**src/rtl/rc4_key_search_controller.sv**
```systemverilog
// rc4_key_search_controller
//
// Top-level scheduler for the RC4 brute-force key search. For each candidate
// key it runs the S-memory init engine, the KSA engine and the decryption
// engine in turn, hands the single-port S-memory to whichever engine owns the
// current phase, and snoops the decrypted output to decide whether the
// plaintext looks like lowercase text. It stops on the first good key or when
// the key range is exhausted.
//
// Ports:
//   clk, reset_n                   clock, asynchronous active-low reset
//   start                          one-cycle search request (ignored while busy)
//   busy, done, key_found          search status (registered)
//   current_key                    key under test / winning key
//   init_/ksa_/dec_start           one-cycle engine start pulses
//   init_/ksa_/dec_finish          one-cycle engine finish pulses
//   init_/ksa_/dec_s_addr/wdata/wren  per-engine S-memory requests
//   s_mem_addr/data_write/wren     arbitrated S-memory port
//   dec_out_wren, dec_out_data     snoop of the decryptor's output-RAM writes
module rc4_key_search_controller #(
  parameter int                   KEY_WIDTH      = 24,
  parameter logic [KEY_WIDTH-1:0] KEY_START      = KEY_WIDTH'(24'h000000),
  parameter logic [KEY_WIDTH-1:0] KEY_END        = KEY_WIDTH'(24'h3FFFFF),
  parameter int                   MESSAGE_LENGTH = 32
) (
  input  logic                 clk,
  input  logic                 reset_n,
  input  logic                 start,
  output logic                 busy,
  output logic                 done,
  output logic                 key_found,
  output logic [KEY_WIDTH-1:0] current_key,
  output logic                 init_start,
  output logic                 ksa_start,
  output logic                 dec_start,
  input  logic                 init_finish,
  input  logic                 ksa_finish,
  input  logic                 dec_finish,
  input  logic [7:0]           init_s_addr,
  input  logic [7:0]           ksa_s_addr,
  input  logic [7:0]           dec_s_addr,
  input  logic [7:0]           init_s_wdata,
  input  logic [7:0]           ksa_s_wdata,
  input  logic [7:0]           dec_s_wdata,
  input  logic                 init_s_wren,
  input  logic                 ksa_s_wren,
  input  logic                 dec_s_wren,
  output logic [7:0]           s_mem_addr,
  output logic [7:0]           s_mem_data_write,
  output logic                 s_mem_wren,
  input  logic                 dec_out_wren,
  input  logic [7:0]           dec_out_data
);

  typedef enum logic [3:0] {
    S_IDLE, S_INIT_GO, S_INIT_WAIT, S_KSA_GO, S_KSA_WAIT, S_DEC_GO,
    S_DEC_WAIT, S_CHECK, S_NEXT_KEY, S_FOUND, S_EXHAUSTED
  } state_t;

  localparam logic [5:0] MSG_LEN = 6'(MESSAGE_LENGTH);

  state_t               state_q, state_d;
  logic [KEY_WIDTH-1:0] key_q, key_d;
  logic [5:0]           cnt_q, cnt_d;
  logic                 bad_q, bad_d;
  logic                 busy_q, busy_d;
  logic                 done_q, done_d;
  logic                 found_q, found_d;

  // Acceptable plaintext: lowercase letters and space.
  function automatic logic is_text(input logic [7:0] b);
    return ((b >= 8'h61) && (b <= 8'h7A)) || (b == 8'h20);
  endfunction

  // Byte counter saturates so an over-long message can never wrap back to
  // a matching length.
  function automatic logic [5:0] sat_inc(input logic [5:0] c);
    return (c == 6'd63) ? c : c + 6'd1;
  endfunction

  always_ff @(posedge clk or negedge reset_n) begin
    if (!reset_n) begin
      state_q <= S_IDLE;
      key_q   <= KEY_START;
      cnt_q   <= '0;
      bad_q   <= 1'b0;
      busy_q  <= 1'b0;
      done_q  <= 1'b0;
      found_q <= 1'b0;
    end else begin
      state_q <= state_d;
      key_q   <= key_d;
      cnt_q   <= cnt_d;
      bad_q   <= bad_d;
      busy_q  <= busy_d;
      done_q  <= done_d;
      found_q <= found_d;
    end
  end

  always_comb begin
    state_d = state_q;
    key_d   = key_q;
    cnt_d   = cnt_q;
    bad_d   = bad_q;
    case (state_q)
      S_IDLE, S_FOUND, S_EXHAUSTED: begin
        if (start) begin
          key_d   = KEY_START;
          state_d = S_INIT_GO;
        end
      end
      S_INIT_GO:   state_d = S_INIT_WAIT;
      S_INIT_WAIT: if (init_finish) state_d = S_KSA_GO;
      S_KSA_GO:    state_d = S_KSA_WAIT;
      S_KSA_WAIT:  if (ksa_finish) state_d = S_DEC_GO;
      S_DEC_GO: begin
        cnt_d   = '0;
        bad_d   = 1'b0;
        state_d = S_DEC_WAIT;
      end
      S_DEC_WAIT: begin
        // A byte written in the same cycle as dec_finish is still counted.
        if (dec_out_wren) begin
          cnt_d = sat_inc(cnt_q);
          if (!is_text(dec_out_data)) bad_d = 1'b1;
        end
        if (dec_finish) state_d = S_CHECK;
      end
      S_CHECK: begin
        if (!bad_q && (cnt_q == MSG_LEN)) state_d = S_FOUND;
        else                              state_d = S_NEXT_KEY;
      end
      S_NEXT_KEY: begin
        if (key_q == KEY_END) begin
          state_d = S_EXHAUSTED;
        end else begin
          key_d   = key_q + KEY_WIDTH'(1);
          state_d = S_INIT_GO;
        end
      end
      default: state_d = S_IDLE;
    endcase

    // Status flags are registered images of the next state.
    busy_d  = !((state_d == S_IDLE) || (state_d == S_FOUND) || (state_d == S_EXHAUSTED));
    done_d  = (state_d == S_FOUND) || (state_d == S_EXHAUSTED);
    found_d = (state_d == S_FOUND);
  end

  // S-memory mux decoded straight from the state register: no added latency.
  always_comb begin
    s_mem_addr       = 8'h00;
    s_mem_data_write = 8'h00;
    s_mem_wren       = 1'b0;
    case (state_q)
      S_INIT_GO, S_INIT_WAIT: begin
        s_mem_addr       = init_s_addr;
        s_mem_data_write = init_s_wdata;
        s_mem_wren       = init_s_wren;
      end
      S_KSA_GO, S_KSA_WAIT: begin
        s_mem_addr       = ksa_s_addr;
        s_mem_data_write = ksa_s_wdata;
        s_mem_wren       = ksa_s_wren;
      end
      S_DEC_GO, S_DEC_WAIT: begin
        s_mem_addr       = dec_s_addr;
        s_mem_data_write = dec_s_wdata;
        s_mem_wren       = dec_s_wren;
      end
      default: ;
    endcase
  end

  assign init_start  = (state_q == S_INIT_GO);
  assign ksa_start   = (state_q == S_KSA_GO);
  assign dec_start   = (state_q == S_DEC_GO);
  assign busy        = busy_q;
  assign done        = done_q;
  assign key_found   = found_q;
  assign current_key = key_q;

endmodule

```
**config.mk**
```make
export PLATFORM = ihp-sg13g2
export DESIGN_NAME = rc4_key_search_controller
export DESIGN_NICKNAME = d
export VERILOG_FILES = /design/src/rtl/rc4_key_search_controller.sv
export SDC_FILE = /design/constraint.sdc
export NUM_CORES = 1
export LEC_CHECK = 0
export BUFFER_PORTS_ARGS = -buffer_cell sg13g2_buf_2
export CORE_MARGIN = 35
export CORE_UTILIZATION = 55
export DETAILED_ROUTE_END_ITERATION = 7
export PLACE_DENSITY = 0.88
export SLEW_MARGIN = 10
export SYNTH_ARGS = -nofsm -noshare
export SYNTH_HDL_FRONTEND = slang
export SYNTH_SLANG_ARGS = --single-unit
```
**constraint.sdc**
```tcl
create_clock -name clk -period 3.4 [get_ports clk]
set_clock_uncertainty 0.2 [all_clocks]
set_input_delay 0.17 -clock clk [delete_from_list [all_inputs] [get_ports clk]]
set_output_delay 0.17 -clock clk [all_outputs]
set_load 0.02 [all_outputs]
```
# Word level (Yosys, flattened, before mapping)
# Cells that the tools add are included.
dict set report word_totals {
  register_bits 38
  latchBits 0
  ram_bits 0
  rom_bits 0
  in_bits 66
  output_inout_bits 47
  wordCells 70
  n_memories 0
}
dict set report classes {
  n_addsub 2
  multipliers 0
  div_mod_pow 0
  n_lt_le_gt_ge 2
  n_eq_ne 21
  shifts 0
  mux 19
  bitwise_logic 0
  reduce_logical 19
}
# op count
set ops {}
lappend ops {{24-bit 2-to-1 mux} 2}
lappend ops {{24-bit one-hot mux with 2 select lines} 1}
lappend ops {{8-bit one-hot mux with 3 select lines} 2}
lappend ops {{4-bit one-hot mux with 9 select lines} 1}
lappend ops {{24-bit by 1-bit adder with 24-bit output, second input constant} 1}
lappend ops {{24-bit by 22-bit equality test with 1-bit output, second input constant} 1}
lappend ops {{4-bit equality test, second input constant} 5}
lappend ops {{4-bit 2-to-1 mux} 5}
lappend ops {{4-bit by 3-bit equality test with 1-bit output, second input constant} 4}
lappend ops {{6-bit equality test, second input constant} 2}
lappend ops {{6-bit 2-to-1 mux} 2}
lappend ops {{6-bit one-hot mux with 2 select lines} 1}
lappend ops {{2-bit inequality test, second input constant} 5}
lappend ops {{3-bit AND reduction} 3}
lappend ops {{4-bit by 2-bit equality test with 1-bit output, second input constant} 2}
lappend ops {{8-bit by 6-bit equality test with 1-bit output, second input constant} 1}
lappend ops {{8-bit by 7-bit >= comparator with 1-bit output, second input constant} 1}
lappend ops {{8-bit by 7-bit <= comparator with 1-bit output, second input constant} 1}
lappend ops {{4-bit zero test} 2}
lappend ops {{6-bit by 1-bit adder with 6-bit output, second input constant} 1}
lappend ops {{2-bit OR reduction} 3}
lappend ops {{4-bit by 1-bit equality test with 1-bit output, second input constant} 1}
lappend ops {{1-bit logical OR} 4}
lappend ops {{2-bit nonzero test} 2}
lappend ops {{6 further kinds} 10}

# Longest topological paths before layout
# Gate-level depths: netlist of the first run.
dict set report depth {
  depth_word 8
  ltp_mapped 7
  ltp_nobuf 6
}

# Least setup slack after synthesis of the first run
# Ideal clock, no wire load.
dict set report synth_path {
  path_type {register -> register}
  startpoint {register key_q[0], in the netlist current_key[0]}
  endpoint {register key_q[11], in the netlist current_key[11]}
  setup_time_ns 0.116
  arrival_time_ns 1.300
  required_time_ns 3.084
  path_slack_ns 1.783
  path_stages_with_launch 8
  path_buffers 2
  period_less_slack_ns 1.617
  path_cell_list {dfrbpq_1 > nand3_1 > or4_1 > buf_4 > or4_1 > buf_4 > a221oi_1 > or3_1}
}
dict set report synth_via {
  elab_chain_len 3
  elab_cells_between_ends 6
  cone_classes {add/sub: 1; eq/ne: 2; mux: 2; reduce/logical: 1}
}
# element line
set synth_lines {}
lappend synth_lines {{start: declaration} 63} ;# logic [KEY_WIDTH-1:0] key_q, key_d;
lappend synth_lines {{start signal: assignment} 92} ;# key_q <= key_d;
lappend synth_lines {{24-bit by 1-bit adder with 24-bit output or 24-bit by 22-bit equality test with 1-bit output (tied branches)} {138, 135}}
lappend synth_lines {{24-bit 2-to-1 mux or 2-bit inequality test (tied branches)} -}
lappend synth_lines {{24-bit one-hot mux with 2 select lines or 3-bit AND reduction (tied branches)} -}
# Several ways; a longest one is shown, not always the timed one. The select of a mux whose other input is x is not followed.
# A chain may end at the register's enable or synchronous reset.

# Final worst setup path of the first run
dict set report layout_path {
  startpoint {register key_q[0], in the netlist current_key[0]}
  endpoint {register key_q[12], in the netlist current_key[12]}
}
# The elaborated chain is that of the path after synthesis.

==> results of run 1 <==
==> kinds of logic after synthesis <==
family	share of synthesized area
multiplexers	0.0345
XOR/XNOR	0.0123
AND/OR/NAND/NOR	0.275
AO/OA/AOI/OAI	0.209
flip-flops	0.393
buffers and inverters	0.0773
==> cell usage in the layout, fill, tap and decap left out, types with 2 or more instances in the layout <==
cell             count
sg13g2_a22oi_1      23
sg13g2_a21oi_1      19
sg13g2_or2_1         7
sg13g2_nand4_1       8
sg13g2_and3_1        5
sg13g2_nor3_1       10
sg13g2_inv_1        44
sg13g2_a221oi_1     11
sg13g2_nand2_1      20
sg13g2_nor2_1       22
sg13g2_o21ai_1      32
sg13g2_nand3b_1      6
sg13g2_nor4_1        8
sg13g2_nor4_2        2
sg13g2_buf_4         9
sg13g2_xnor2_1       3
sg13g2_nand2b_1     13
sg13g2_or4_1         4
sg13g2_buf_1        19
sg13g2_buf_2       112
sg13g2_and2_1        9
sg13g2_nor2b_1       5
sg13g2_dfrbpq_1     38
sg13g2_nand3_1      17
sg13g2_mux2_1        9
sg13g2_a21o_1        8
==> worst min-delay path: stages <==
cell	delay, ns
sg13g2_buf_2	0.06
sg13g2_nand4_1	0.04
sg13g2_o21ai_1	0.06
sg13g2_a21oi_1	0.07
==> metrics by stage <==
step	hold WS (ns)	setup slack [ns]	cells
2_1_floorplan	0.0670	1.78	340
3_3_place_gp	0.0788	1.60	456
3_5_place_dp	0.0881	1.46	456
4_1_cts	0.0329	1.45	468
5_1_grt	0.0490	1.32	468
6_report	0.0451	1.40	468
==> sequential cells by signal, summed over array words and instances, names as in the netlist <==
register,cells
cnt_q,6
key_found,1
busy,1
state_q,4
current_key,24
done,1
bad_q,1
==> routing by layer <==
layer   up-vias  track usage  part of all wire
Metal1     1495            -                 -
Metal2     1351        0.194              0.59
Metal3      102       0.0890              0.37
Metal4        3            0             0.041
Metal5        -            0            0.0014
==> Yosys cell counts (8+ instances only) <==
cell	number	area, um^2
sg13g2_inv_1	42	229
sg13g2_dfrbpq_1	38	1860
sg13g2_o21ai_1	32	290
sg13g2_a22oi_1	23	250
sg13g2_nor2_1	22	160
sg13g2_nand2_1	20	145
sg13g2_a21oi_1	19	172
sg13g2_nand3_1	17	154
sg13g2_nand2b_1	13	118
sg13g2_a221oi_1	11	160
sg13g2_nor3_1	10	90.7
sg13g2_and2_1	9	81.6
sg13g2_mux2_1	9	163
sg13g2_a21o_1	8	102
sg13g2_buf_1	8	58.1
sg13g2_nand4_1	8	87.1
sg13g2_nor4_1	8	87.1
==> cell type report <==
class / count / area, um^2 / share of cell area
Sequential cell: 38 / 1860 / 0.315
Inverter: 42 / 229 / 0.0387
Timing Repair Buffer: 132 / 1170 / 0.198
Clock inverter: 2 / 10.9 / 0.00184
Multi-Input combinational cell: 245 / 2510 / 0.425
Clock buffer: 9 / 131 / 0.0221
==> power breakdown <==
part | switching [mW] | internal (mW)
clock | 0.0985 | 0.0988
sequential | 0.0449 | 0.712
combinational | 0.512 | 0.300
total | 0.656 | 1.11
==> what timing repair did <==
item / in CTS / in global routing
setup buffers: 0 / 0
hold buffers: 1 / 0
endpoints found under the hold margin: 4 / 0
==> worst min-delay path by stage <==
stage | startpoint | endpoint | slack, ns | cells past startpoint
final | dec_out_data[5] | bad_q$_DFFE_PN0P_ | 0.05 | 4
after global routing | dec_out_data[5] | bad_q$_DFFE_PN0P_ | 0.05 | 4
after CTS | dec_out_data[5] | bad_q$_DFFE_PN0P_ | 0.03 | 4
after detailed placement | bad_q$_DFFE_PN0P_ | bad_q$_DFFE_PN0P_ | 0.09 | 2
after global placement | bad_q$_DFFE_PN0P_ | bad_q$_DFFE_PN0P_ | 0.08 | 2
after floorplan | reset_n | bad_q$_DFFE_PN0P_ | 0.07 | 0
==> results.ini, run 1 <==
[floorplan]
die_height_um = 163
dieWidth_um = 163
tapcell.inserted = 0
design.core.area_mm2 = 0.00805
io_pins = 113
fp.dieArea_mm2 = 0.0265
fp-row-count = 23
floorplan.initialDensity = 0.588

[drt]
route.detailed.wl_per_inst_um = 29.7
drt-metal2-wl_mm = 8.17
viasPerCell = 6.31
routed-via-count = 2951
drc = 0
routed-wl-metal4_um = 570
drt-pass1-iter-count = 4
first_iter_violations = 262
metal3WireLength_mm = 5.15
number_of_nets_with_antenna_violations_after_detailed_routing = 0
route.final.wire_length_mm = 13.9

[logic_synthesis]
synth_cell_types = 30
synthesis.instances = 340
syn_nets = 406
synth-main-ff-cell = sg13g2_dfrbpq_1
synth.ff_latch_count = 38
syn_area_per_cell_um2 = 13.9
syn-cell-area_mm2 = 0.00474
synthesis.yosys.warnings = 1
synth_seq_area_share = 0.393

[critical_path]
critical_path.reg2reg.endpoint = current_key[12]$_DFFE_PN0P_
critical_path.max_stage_delay_ns = 0.36
crit_start = current_key[0]$_DFFE_PN0P_
cp_top_family = simple AND/OR/NAND/NOR gates
crit_path_max_fanout = 8
critical_path_buf_inv_count = 0
startpoint_of_the_most_critical_register_to_register_path = current_key[0]$_DFFE_PN0P_
cpMostUsedCell = sg13g2_o21ai_1
worst_setup_path_start_kind = flip-flop
crit_slowest_cell = sg13g2_or4_1
timing.critical_path.required_ns = 3.27
crit_path_end = current_key[12]$_DFFE_PN0P_
cp_num_cells = 5
timing_worst_setup_path_type = reg -> reg
critical_path_endpoint_category = flip-flop
worst-endpoint-arrival_ns = 1.87
reg2reg_depth = 5
critical_path.cell_chain = nand3_1, or4_1, nor4_2, o21ai_1, o21ai_1
reg2reg_slack_ns = 1.40

[clock_tree]
cts.sinks = 38
clock_latency_ns = 0.21
tritoncts = built
post_cts_resized = 0
cts_buffers = 9
cts_max_level = 3
clk_path_buf_depth = 2
path_clk_slew_ns = 0.04
clock_tree.root_cell = sg13g2_buf_4

[placement]
gpl.final_weighted_congestion = 0.565
buffer_ports.inserted = 112
post_dp_cell_area_mm2 = 0.00576
hpwl_mm = 11.8

[timing]
timing.final.hold_violations = 0
tightest_slew_ns = 0.458
final_min_period_over_clock_period = 0.588
slew_headroom = 0.817
setup_viol = 0
grt_setup_unrepaired = no
final.setup.tns_ns = 0
fanout_violations = 0
achievable-frequency_mhz = 500
maxSlewViolCount = 0
layout_min_cycle_time_ns = 2.00

[final_layout]
areaGrowthSynthToFinish_pct = 24.8
fill_cells = 392
postLayoutCellArea_mm2 = 0.00591
drive_above_1_share = 0.265
antennaDiodeCount = 0
num-nets-final = 534
final_core_utilization = 0.734

[pwr]
max-vdd-ir-drop_uv = 4090
power-per-cell-area_mw_per_mm2 = 299
p_total_mw = 1.77
leakage_nw = 166

[run]
cap_violations = 0

[grt]
wire_length_of_the_first_global_routing_pass_mm = 20.0
grt_pass1_vias = 2768
track_usage = 0.0678
grt_max_degree = 9
gr-total-overflow = 0
antenna_found_initial = 0

[worst_hold_path]
worst_hold_path_type = in -> reg

[outcome]
run_status = complete, no violations

(Power assumes the default switching activity.)
==> run 2: changes to the inputs <==
- CORE_UTILIZATION: 55 -> 51
- PLACE_DENSITY: 0.88 -> 0.82
- clock period: 3.4 -> 2 ns (I/O delays scaled with it)
==> results.ini, run 2 (synthesized netlist as in run 1, its figures left out) <==
[worst_hold_path]
worst_hold_path_type = in -> reg

[final_layout]
fill_cells = 460  ; +17%
areaGrowthSynthToFinish_pct = 26.6
antennaDiodeCount = 0  ; unchanged
postLayoutCellArea_mm2 = 0.00600  ; +1.5%
mostFrequentLayoutCells = sg13g2_buf_2, sg13g2_inv_1, sg13g2_dfrbpq_1
largest_register_ffs = 24  ; unchanged
seqCellArea_mm2 = 0.00186  ; unchanged
area_used_by_multi_input_combinational_logic_mm2 = 0.00251  ; unchanged
fin_cells = 476  ; +1.7%
drive_above_1_share = 0.263  ; -0.00235
num-nets-final = 542  ; +1.5%
final_core_utilization = 0.689  ; -0.0452
final_common_cell = sg13g2_buf_2

[grt]
track_usage = 0.0665  ; -0.00135
gr_peak_layer = Metal2
grt_max_degree = 9  ; unchanged
grt.metal2_usage = 0.186  ; -0.00770
wire_length_of_the_first_global_routing_pass_mm = 20.6  ; +3.2%
gr-total-overflow = 0  ; unchanged
metal4_track_demand_over_resource = 0.00328  ; +0.00328
grt_pass1_vias = 2839  ; +2.6%
antenna_found_initial = 0  ; unchanged
metal3_usage = 0.0876  ; -0.00145

[pwr]
max-vdd-ir-drop_uv = 7480  ; +83%
leakage_nw = 197  ; +18%
p_total_mw = 3.03  ; +72%
power-per-cell-area_mw_per_mm2 = 506  ; +69%

[critical_path]
crit_slowest_cell = sg13g2_dfrbpq_1
worst-endpoint-arrival_ns = 1.52  ; -0.35 ns
worst_setup_path_start_kind = flip-flop
critical_path_endpoint_category = output port
critical_path.cell_chain = buf_1, nand2b_1, nor2_1, buf_2, buf_1, a22oi_1, o21ai_1, buf_2
timing.critical_path.required_ns = 1.70  ; -1.57 ns
critical_path.max_stage_delay_ns = 0.25  ; -0.11 ns
critical_path_buf_inv_count = 4  ; +4
cp_top_family = buffers and inverters
crit_path_max_fanout = 7  ; -1
timing_worst_setup_path_type = reg -> out

[clock_tree]
cts.sinks = 38  ; unchanged
cts_max_level = 3  ; unchanged
clock_latency_ns = 0.23  ; +0.02 ns
tritoncts = built
cts_buffers = 9  ; unchanged
path_clk_slew_ns = 0.05  ; about the same
clock_tree.root_cell = sg13g2_buf_4
setup_repair_bufs_after_cts = 0  ; unchanged
clk_path_buf_depth = 2  ; unchanged

[drt]
routed-via-count = 2952  ; +0.034%
first_iter_violations = 261  ; -0.38%
drt-pass1-iter-count = 4  ; unchanged
viasPerCell = 6.20  ; -1.6%
route.final.wire_length_mm = 14.1  ; +1.4%
drc = 0  ; unchanged
number_of_nets_with_antenna_violations_after_detailed_routing = 0  ; unchanged
route.detailed.wl_per_inst_um = 29.6  ; -0.27%

[timing]
final.setup.tns_ns = 0  ; unchanged
tightest_slew_ns = 0.418  ; -0.0394 ns
fanout_violations = 0  ; unchanged
grt_setup_unrepaired = no
final_min_period_over_clock_period = 0.909
achievable-frequency_mhz = 550
maxSlewViolCount = 0  ; unchanged
finalWorstSetupSlack_ns = 0.181  ; -1.22 ns
setup_viol = 0  ; unchanged
fin_hold_ws_ns = 0.0364  ; -0.00872 ns
layout_min_cycle_time_ns = 1.82
timing.final.hold_violations = 0  ; unchanged
slew_headroom = 0.833  ; +0.0157

[floorplan]
fp.dieArea_mm2 = 0.0277  ; +4.4%
design.core.area_mm2 = 0.00871  ; +8.1%
io_pins = 113  ; unchanged
dieWidth_um = 166  ; +2.2%
fp-row-count = 24  ; +4.3%
floorplan.initialDensity = 0.544  ; -0.0443
tapcell.inserted = 0  ; unchanged
die_height_um = 166  ; +2.2%

[placement]
buffer_ports.inserted = 112  ; unchanged
place_worst_setup_slack_ns = 0.307  ; -1.15 ns
numPlacedInstances = 461  ; +1.1%
hpwl_mm = 11.9  ; +0.52%
gpl.final_weighted_congestion = 0.559  ; -1.1%
post_dp_cell_area_mm2 = 0.00579  ; +0.63%

[outcome]
run_status = complete, no violations

[run]
cap_violations = 0  ; unchanged

## run 2: cell types whose count changed in the layout (fill, tap and decap cells not counted)
cell / before / now
sg13g2_buf_2: 112 / 113
sg13g2_dlygate4sd3_1: 1 / 4
sg13g2_buf_1: 19 / 23
## run 2: path summary, 6_finish.rpt
kind,slack [ns],cells after the start,to,start
worst max-delay path,0.18,8,s_mem_data_write[4],state_q[2]$_DFF_PN0_
worst min-delay path,0.04,4,state_q[1]$_DFF_PN0_,start
worst max register to register,0.26,5,current_key[11]$_DFFE_PN0P_,current_key[9]$_DFFE_PN0P_
worst min register to register,0.10,2,bad_q$_DFFE_PN0P_,bad_q$_DFFE_PN0P_
max in group asynchronous,0.80,4,current_key[3]$_DFFE_PN0P_,reset_n
min in group asynchronous,0.26,2,current_key[21]$_DFFE_PN0P_,reset_n
## run 2: worst min-delay path, cell delays in order
cell and delay [ns]:
sg13g2_buf_2 0.06, sg13g2_o21ai_1 0.08, sg13g2_a21oi_1 0.11, sg13g2_nand2b_1 0.07
## run 2: what timing repair did
action / 4_1_cts / 5_1_grt
endpoints found under the setup margin: 0 / 2
hold buffers: 4 / 0
hold endpoints to repair: 5 / 0
gates resized for setup: 0 / 1
## run 2: power breakdown
| part | total, mW | switching [mW] | internal, mW |
|---|---|---|---|
| clock | 0.344 | 0.176 | 0.168 |
| sequential | 1.29 | 0.0841 | 1.21 |
| combinational | 1.40 | 0.863 | 0.532 |
| total | 3.03 | 1.12 | 1.91 |
## run 2: routing by layer
layer | share of wire | routed length (um)
Metal2 | 0.56 | 7930
Metal3 | 0.37 | 5270
Metal4 | 0.064 | 906
Metal5 | 0 | 0
## run 2: cell type report
type | count | area share
sequential | 38 | 0.310
inverter | 42 | 0.0381
clock buffer | 9 | 0.0218
timing repair buffer | 140 | 0.210
clock inverter | 2 | 0.00181
multi-input combinational | 245 | 0.419
